--- config.mk ---
export PLATFORM = ihp-sg13g2
export DESIGN_NAME = miner_slave_regfile_flat
export DESIGN_NICKNAME = d
export VERILOG_FILES = /design/src/rtl/miner_slave_regfile_pkg.sv /design/src/rtl/miner_slave_regfile_if.sv /design/src/rtl/miner_slave_regfile_bank.sv /design/src/rtl/miner_slave_regfile.sv /design/src/flat_wrapper.sv
export SDC_FILE = /design/constraint.sdc
export NUM_CORES = 2
export LEC_CHECK = 0
export CAP_MARGIN = 20
export CORE_UTILIZATION = 38
export CTS_BUF_LIST = sg13g2_buf_8
export CTS_CLUSTER_DIAMETER = 60
export DETAILED_ROUTE_END_ITERATION = 10
export DONT_BUFFER_PORTS = 1
export GPL_ROUTABILITY_DRIVEN = 1
export PLACE_DENSITY = 0.59
export SYNTH_ARGS = -nofsm -noshare
export SYNTH_HDL_FRONTEND = slang
export SYNTH_SLANG_ARGS = --single-unit
--- constraint.sdc ---
create_clock -name clk -period 3.45 [get_ports clk]
set_input_delay 0.1725 -clock clk [delete_from_list [all_inputs] [get_ports clk]]
set_output_delay 0.1725 -clock clk [all_outputs]
set_load 0.05 [all_outputs]
--- src/rtl/miner_slave_regfile_pkg.sv ---
// ============================================================================
// Module   : miner_pkg
// Brief    : Shared constants, state encoding and helpers for the miner slave
//            register file.
// Revision : 1.0 - initial release
// ============================================================================
`default_nettype none

package miner_pkg;

    // Fixed register addresses
    localparam int c_ctrl_addr   = 0;
    localparam int c_status_addr = 1;
    localparam int c_rsvd_addr   = 2;
    localparam int c_msg_base    = 3;

    // CTRL bit positions
    localparam int c_ctrl_load_tgt = 0;
    localparam int c_ctrl_start    = 1;
    localparam int c_ctrl_abort    = 2;

    // STATUS bit positions
    localparam int c_stat_busy    = 0;
    localparam int c_stat_done    = 1;
    localparam int c_stat_valid   = 2;
    localparam int c_stat_overrun = 3;

    typedef enum logic [1:0] {
        IDLE = 2'd0,
        BUSY = 2'd1,
        DONE = 2'd2
    } miner_state_t;

    function automatic int words_for_bits(input int bits);
        return (bits + 31) / 32;
    endfunction

endpackage

`default_nettype wire

--- src/rtl/miner_slave_regfile_if.sv ---
// ============================================================================
// Module   : miner_slave_regfile_if
// Brief    : Host slave bus carrying word address, write data and read data.
// Revision : 1.0 - initial release
// ============================================================================
`default_nettype none

interface miner_slave_regfile_if #(
    parameter int ADDR_W = 5
) ();

    logic [ADDR_W-1:0] slaveAddr;
    logic [31:0]       slaveWriteData;
    logic              slaveWrite;
    logic              slaveRead;
    logic              slaveChipSelect;
    logic [31:0]       slaveReadData;

    modport master (
        output slaveAddr,
        output slaveWriteData,
        output slaveWrite,
        output slaveRead,
        output slaveChipSelect,
        input  slaveReadData
    );

    modport slave (
        input  slaveAddr,
        input  slaveWriteData,
        input  slaveWrite,
        input  slaveRead,
        input  slaveChipSelect,
        output slaveReadData
    );

endinterface

`default_nettype wire

--- src/rtl/miner_slave_regfile_bank.sv ---
// ============================================================================
// Module   : miner_word_bank
// Brief    : N x 32-bit write-addressable shadow bank at address BASE; word 0
//            is the least significant word of the flattened output.
// Revision : 1.0 - initial release
// ============================================================================
`default_nettype none

module miner_word_bank #(
    parameter int N      = 8,
    parameter int BASE   = 0,
    parameter int ADDR_W = 5
) (
    input  wire logic              clk,
    input  wire logic              n_rst,
    input  wire logic              i_we,
    input  wire logic [ADDR_W-1:0] i_addr,
    input  wire logic [31:0]       i_wdata,
    output      logic [32*N-1:0]   o_data
);

    logic [31:0] r_word [N];

    for (genvar gi = 0; gi < N; gi++) begin : g_word
        always_ff @(posedge clk or negedge n_rst) begin
            if (!n_rst) begin
                r_word[gi] <= '0;
            end else if (i_we && (i_addr == ADDR_W'(BASE + gi))) begin
                r_word[gi] <= i_wdata;
            end
        end

        assign o_data[gi*32 +: 32] = r_word[gi];
    end

endmodule

`default_nettype wire

--- src/rtl/miner_slave_regfile.sv ---
// ============================================================================
// Module   : miner_slave_regfile
// Brief    : Host register file for the SHA-256 miner core: shadow banks,
//            launch control, progress FSM, hash capture and status readback.
//            Optional interrupt output enabled by defining MINER_IRQ_EN.
// Revision : 1.0 - initial release
// ============================================================================
`default_nettype none

module miner_slave_regfile
    import miner_pkg::*;
#(
    parameter int MSG_BITS   = 408,
    parameter int TGT_WORDS  = 8,
    parameter int HASH_WORDS = 8,
    parameter int ADDR_W     = 5
) (
    input  wire logic                    clk,
    input  wire logic                    n_rst,
    miner_slave_regfile_if.slave         bus,
    output      logic                    newTarget,
    output      logic                    newMsg,
    output      logic [32*TGT_WORDS-1:0] targetOut,
    output      logic [MSG_BITS-1:0]     msgOut,
    input  wire logic                    coreDone,
    input  wire logic                    coreValid,
    input  wire logic [32*HASH_WORDS-1:0] coreHash
`ifdef MINER_IRQ_EN
    ,
    output      logic                    irq
`endif
);

    localparam int MSG_WORDS = words_for_bits(MSG_BITS);
    localparam int TGT_BASE  = c_msg_base + MSG_WORDS;
    localparam int HASH_BASE = TGT_BASE + TGT_WORDS;

    if (c_msg_base + MSG_WORDS + TGT_WORDS + HASH_WORDS > 2**ADDR_W) begin : g_cfg_check
        $error("miner_slave_regfile: address map does not fit in ADDR_W");
    end

    logic                     w_wr;
    logic                     w_rd;
    logic                     w_ctrl_wr;
    logic                     w_stat_rd;
    logic                     w_load_tgt;
    logic                     w_start;
    logic                     w_abort;
    logic                     w_launch;
    logic                     w_capture;
    logic                     w_ovr_set;
    logic [31:0]              w_rd_word;
    logic [32*MSG_WORDS-1:0]  w_msg_bank;
    logic [32*TGT_WORDS-1:0]  w_tgt_bank;

    miner_state_t             r_state;
    miner_state_t             w_state_nxt;
    logic                     r_done;
    logic                     r_valid;
    logic                     r_overrun;
    logic                     r_new_msg;
    logic                     r_new_tgt;
    logic [MSG_BITS-1:0]      r_msg_out;
    logic [32*TGT_WORDS-1:0]  r_tgt_out;
    logic [32*HASH_WORDS-1:0] r_hash;
    logic [31:0]              r_rdata;

    assign w_wr       = bus.slaveChipSelect && bus.slaveWrite;
    assign w_rd       = bus.slaveChipSelect && bus.slaveRead;
    assign w_ctrl_wr  = w_wr && (bus.slaveAddr == ADDR_W'(c_ctrl_addr));
    assign w_stat_rd  = w_rd && (bus.slaveAddr == ADDR_W'(c_status_addr));
    assign w_load_tgt = w_ctrl_wr && bus.slaveWriteData[c_ctrl_load_tgt];
    assign w_start    = w_ctrl_wr && bus.slaveWriteData[c_ctrl_start];
    assign w_abort    = w_ctrl_wr && bus.slaveWriteData[c_ctrl_abort];

    miner_word_bank #(
        .N      (MSG_WORDS),
        .BASE   (c_msg_base),
        .ADDR_W (ADDR_W)
    ) u_msg_bank (
        .clk     (clk),
        .n_rst   (n_rst),
        .i_we    (w_wr),
        .i_addr  (bus.slaveAddr),
        .i_wdata (bus.slaveWriteData),
        .o_data  (w_msg_bank)
    );

    miner_word_bank #(
        .N      (TGT_WORDS),
        .BASE   (TGT_BASE),
        .ADDR_W (ADDR_W)
    ) u_tgt_bank (
        .clk     (clk),
        .n_rst   (n_rst),
        .i_we    (w_wr),
        .i_addr  (bus.slaveAddr),
        .i_wdata (bus.slaveWriteData),
        .o_data  (w_tgt_bank)
    );

    // FSM: state register
    always_ff @(posedge clk or negedge n_rst) begin
        if (!n_rst) begin
            r_state <= IDLE;
        end else begin
            r_state <= w_state_nxt;
        end
    end

    // FSM: next state; ABORT overrides both START and coreDone
    always_comb begin
        w_state_nxt = r_state;
        case (r_state)
            IDLE, DONE: if (w_launch)  w_state_nxt = BUSY;
            BUSY:       if (w_capture) w_state_nxt = DONE;
            default:    w_state_nxt = IDLE;
        endcase
        if (w_abort) begin
            w_state_nxt = IDLE;
        end
    end

    // FSM: decoded actions
    always_comb begin
        w_launch  = w_start && !w_abort && (r_state != BUSY);
        w_ovr_set = w_start && !w_abort && (r_state == BUSY);
        w_capture = coreDone && !w_abort && (r_state == BUSY);
    end

    // Status flags: a set in the same cycle as a clear takes priority
    always_ff @(posedge clk or negedge n_rst) begin
        if (!n_rst) begin
            r_done    <= 1'b0;
            r_valid   <= 1'b0;
            r_overrun <= 1'b0;
            r_hash    <= '0;
        end else begin
            if (w_capture) begin
                r_done  <= 1'b1;
                r_valid <= coreValid;
                r_hash  <= coreHash;
            end else if (w_launch) begin
                r_done  <= 1'b0;
                r_valid <= 1'b0;
            end else if (w_stat_rd) begin
                r_done  <= 1'b0;
            end

            if (w_ovr_set) begin
                r_overrun <= 1'b1;
            end else if (w_stat_rd) begin
                r_overrun <= 1'b0;
            end
        end
    end

    always_ff @(posedge clk or negedge n_rst) begin
        if (!n_rst) begin
            r_new_msg <= 1'b0;
            r_new_tgt <= 1'b0;
            r_msg_out <= '0;
            r_tgt_out <= '0;
        end else begin
            r_new_msg <= w_launch;
            r_new_tgt <= w_load_tgt;
            if (w_launch) begin
                r_msg_out <= w_msg_bank[32*MSG_WORDS-1 -: MSG_BITS];
            end
            if (w_load_tgt) begin
                r_tgt_out <= w_tgt_bank;
            end
        end
    end

    always_comb begin
        w_rd_word = '0;
        if (bus.slaveAddr == ADDR_W'(c_status_addr)) begin
            w_rd_word[c_stat_busy]    = (r_state == BUSY);
            w_rd_word[c_stat_done]    = r_done;
            w_rd_word[c_stat_valid]   = r_valid;
            w_rd_word[c_stat_overrun] = r_overrun;
        end
        for (int i = 0; i < MSG_WORDS; i++) begin
            if (bus.slaveAddr == ADDR_W'(c_msg_base + i)) w_rd_word = w_msg_bank[i*32 +: 32];
        end
        for (int i = 0; i < TGT_WORDS; i++) begin
            if (bus.slaveAddr == ADDR_W'(TGT_BASE + i)) w_rd_word = w_tgt_bank[i*32 +: 32];
        end
        for (int i = 0; i < HASH_WORDS; i++) begin
            if (bus.slaveAddr == ADDR_W'(HASH_BASE + i)) w_rd_word = r_hash[i*32 +: 32];
        end
    end

    always_ff @(posedge clk or negedge n_rst) begin
        if (!n_rst) begin
            r_rdata <= '0;
        end else if (w_rd) begin
            r_rdata <= w_rd_word;
        end
    end

`ifdef MINER_IRQ_EN
    logic r_irq;

    // Follows done by one cycle in both directions
    always_ff @(posedge clk or negedge n_rst) begin
        if (!n_rst) begin
            r_irq <= 1'b0;
        end else begin
            r_irq <= r_done;
        end
    end

    assign irq = r_irq;
`endif

    assign bus.slaveReadData = r_rdata;
    assign newMsg            = r_new_msg;
    assign newTarget         = r_new_tgt;
    assign msgOut            = r_msg_out;
    assign targetOut         = r_tgt_out;

endmodule

`default_nettype wire
--- src/flat_wrapper.sv ---
// flat-port wrapper written by rule: the top's interface ports become plain ports
module miner_slave_regfile_flat import miner_pkg::*;
#(
    parameter int MSG_BITS   = 408,
    parameter int TGT_WORDS  = 8,
    parameter int HASH_WORDS = 8,
    parameter int ADDR_W     = 5
)
  (clk, n_rst, newTarget, newMsg, targetOut, msgOut, coreDone, coreValid, coreHash, bus_slaveAddr, bus_slaveWriteData, bus_slaveWrite, bus_slaveRead, bus_slaveChipSelect, bus_slaveReadData);
  miner_slave_regfile_if #(.ADDR_W(ADDR_W)) bus_i ();
  input  wire logic clk;
  input  wire logic n_rst;
  output      logic newTarget;
  output      logic newMsg;
  output      logic [32*TGT_WORDS-1:0] targetOut;
  output      logic [MSG_BITS-1:0] msgOut;
  input  wire logic coreDone;
  input  wire logic coreValid;
  input  wire logic [32*HASH_WORDS-1:0] coreHash;
  input wire logic [$bits(bus_i.slaveAddr)-1:0] bus_slaveAddr;
  input wire logic [$bits(bus_i.slaveWriteData)-1:0] bus_slaveWriteData;
  input wire logic [$bits(bus_i.slaveWrite)-1:0] bus_slaveWrite;
  input wire logic [$bits(bus_i.slaveRead)-1:0] bus_slaveRead;
  input wire logic [$bits(bus_i.slaveChipSelect)-1:0] bus_slaveChipSelect;
  output wire logic [$bits(bus_i.slaveReadData)-1:0] bus_slaveReadData;
  assign bus_i.slaveAddr = bus_slaveAddr;
  assign bus_i.slaveWriteData = bus_slaveWriteData;
  assign bus_i.slaveWrite = bus_slaveWrite;
  assign bus_i.slaveRead = bus_slaveRead;
  assign bus_i.slaveChipSelect = bus_slaveChipSelect;
  assign bus_slaveReadData = bus_i.slaveReadData;
  miner_slave_regfile #(.MSG_BITS(MSG_BITS), .TGT_WORDS(TGT_WORDS), .HASH_WORDS(HASH_WORDS), .ADDR_W(ADDR_W)) u_core (.clk(clk), .n_rst(n_rst), .bus(bus_i), .newTarget(newTarget), .newMsg(newMsg), .targetOut(targetOut), .msgOut(msgOut), .coreDone(coreDone), .coreValid(coreValid), .coreHash(coreHash));
endmodule
==> out/results.ini <==
[routing]
drtIter0Drc = 3610
metal3_length_um = 205700
wl_metal2_um = 201600
finalWirelength_um = 425700
firstDrtPassIters = 5
avgRoutedWirePerCell_um = 73.27
via_per_inst = 7.864
antenna_left = 0
metal4_length_um = 17140
route.detailed.drc = 0
vias = 45690
top_layer = Metal5

[cts]
hold_buffers = 335
cts_max_level = 5
clkTransAtPathRegs_ns = 0.03
cts_tree = built
cts_buffers = 270
cts_setup_buffers = 0
cts_resized = 0
clockBufferDepth = 4
insertion_delay_ns = 0.54
cts-root-buf = buf_8
cts.sinks = 1631

[logic_synthesis]
netlist_top_cells_area = dfrbpq_1, mux2_1, a22oi_1
synthCells = 4678
synth_warnings = 1
synth_top_area_share_pct = 64.59
syn_avg_cell_area_sq_um = 26.45
synth_nets = 4978
synth-seq-area-share_pct = 64.59
synth.largest_area_cell = dfrbpq_1
ys_types = 29
synth_commonest_cells = mux2_1, dfrbpq_1, a22oi_1, buf_1, buf_2
syn_area_sq_um = 123700
ys_ff_latch = 1631
synth_ff_type = dfrbpq_1
yosysMostFrequentCell = mux2_1

[setup_path]
rr_startpoint = u_core.r_state[0]
cp.arrival_ns = 2.74
cp-end-kind = flop
path_max_fanout = 48
critPathLaunch = bus_slaveAddr[1]
r2r_cells = 8
worstPathRequired_ns = 3.85
path_class = input port to flop
critPathLaunchType = input port

[cells_and_area]
drive_above_1_share_pct = 7.700
fillers = 18140
syn_to_final_growth_pct = 12.52
seqCellArea_sq_um = 79900
multiInputGateArea_sq_um = 38980
nNetsFinal = 6051

[timing]
whs_ns = -0.05586
fin_skew_ns = 0.01918
tightest_slew_ns = 1.584
drv_slew = 0
period_minus_slack_ns = 2.331
setup_ws_ns = 1.119
slew_headroom_pct = 36.82
tns_ns = 0
max_freq_mhz = 428.9
fin_crit_sh_pct = 67.58
setup_viol = 0
rsz0062_at_grt = no
drv_fanout = 1
hold_viol = 3

[flow_run]
cap_violations = 0

[global_route]
grt_usage_pct = 14.18
grt_antenna_before_repair = 12
grt_pass1_wl_um = 539100
overflow = 0
grt_pass1_vias = 45880
grt_max_degree = 80

[die]
die_area_sq_um = 366700
nWellTaps = 0
coreArea_sq_um = 323300
num_io_pins = 998
placementRows = 150
die_w_um = 605.6
fp.dieH_um = 605.6
initial_core_util_pct = 38.26

[pwr]
power.density_nw_per_um2 = 298.1
vdd_drop_max_mv = 6.330
leakage_nw = 12510

[hold_path]
min_delay_path_depth = 2
hold_class = input port to flop
min_from = bus_slaveAddr[4]

[run_status]
run_status = finished with violations
violations = hold timing, fanout limit

[placed_design]
io_buffers = 0
dp_slack_ns = 0.2113
dpl.hpwl_um = 323700
gp_congestion = 0.5729

## where the power goes
part           internal [mW]  switching [mW]
Clock                   6.06            5.13
Sequential              27.2            1.18
Combinational          0.975           0.900
Total                   34.3            7.21
## state kept, by name (all words and copies together), names as in the netlist, 2 cells and up
signal,count
u_core.u_msg_bank.o_data,416
u_core.msgOut,408
u_core.r_hash,256
u_core.targetOut,256
u_core.u_tgt_bank.o_data,256
u_core.bus.slaveReadData,32
u_core.r_state,2
## final cells by class
type | count | share of cell area (%)
clock buffer | 280 | 4.745
clock inverter | 46 | 0.2776
antenna | 5 | 0.01955
timing repair buffer | 1249 | 9.407
multi-input combinational | 2561 | 28.00
inverter | 38 | 0.1486
sequential | 1631 | 57.40
## metrics by stage
stage                     hold slack [ns]  std cells  power, mW  area [sq um]  utilization [%]
after floorplan                    0.2668       4678      29.13        123700                -
after global placement             0.2877       4981      30.04        125100            38.70
after detailed placement           0.2955       4981      30.07        125100            38.70
after CTS                       0.0005783       5642      41.24        137600            42.55
after global routing             0.001198       5806      42.26        139200            43.05
final                            -0.05586       5810      41.49        139200            43.05
## layer usage
layer   track usage [%]  vias up
Metal5          0.09139        -
Metal4           0.7307       74
Metal3            24.91     1571
Metal2            31.51    23460
Metal1                -    20590
## placed cells by master (no fill, tap or decap), types with 21 or more instances in the layout
master	synthesis	layout
nand4_1	73	73
buf_2	130	97
inv_1	38	57
mux2_1	1640	1640
nand3_1	44	44
a22oi_1	403	403
nand2b_1	31	31
nand2_1	89	89
nor2_1	60	60
o21ai_1	21	21
buf_4	109	29
dfrbpq_1	1631	1631
nor3_1	42	42
dlygate4sd3_1	0	380
a21oi_1	49	49
buf_8	19	292
buf_1	189	731
## kinds of logic after synthesis
kind of cell,count (synthesis),synth area share [%]
muxes,1640,24.06
DFF,1631,64.59
AOI/OAI and AO/OA,491,4.249
buffers and inverters,486,3.908
and+or+nand+nor,430,3.195
## worst paths after layout
check / end / slack (ns)
max: u_core.u_msg_bank.o_data[322] / 1.12
min reg2reg: u_core.u_tgt_bank.o_data[66] / 0.31
max reg2reg: u_core.r_hash[196] / 1.21
min in group asynchronous: u_core.targetOut[67] / 0.08
min: u_core.r_state[1] / -0.06
max in group asynchronous: u_core.u_msg_bank.o_data[263] / 1.77
## critical path, stage by stage
cell and delay, ns:
nand2b_1 0.34, buf_1 0.22, nor3_1 1.22, buf_4 0.52
mux2_1 0.20
Note: power is estimated with default switching activity, not from simulation.
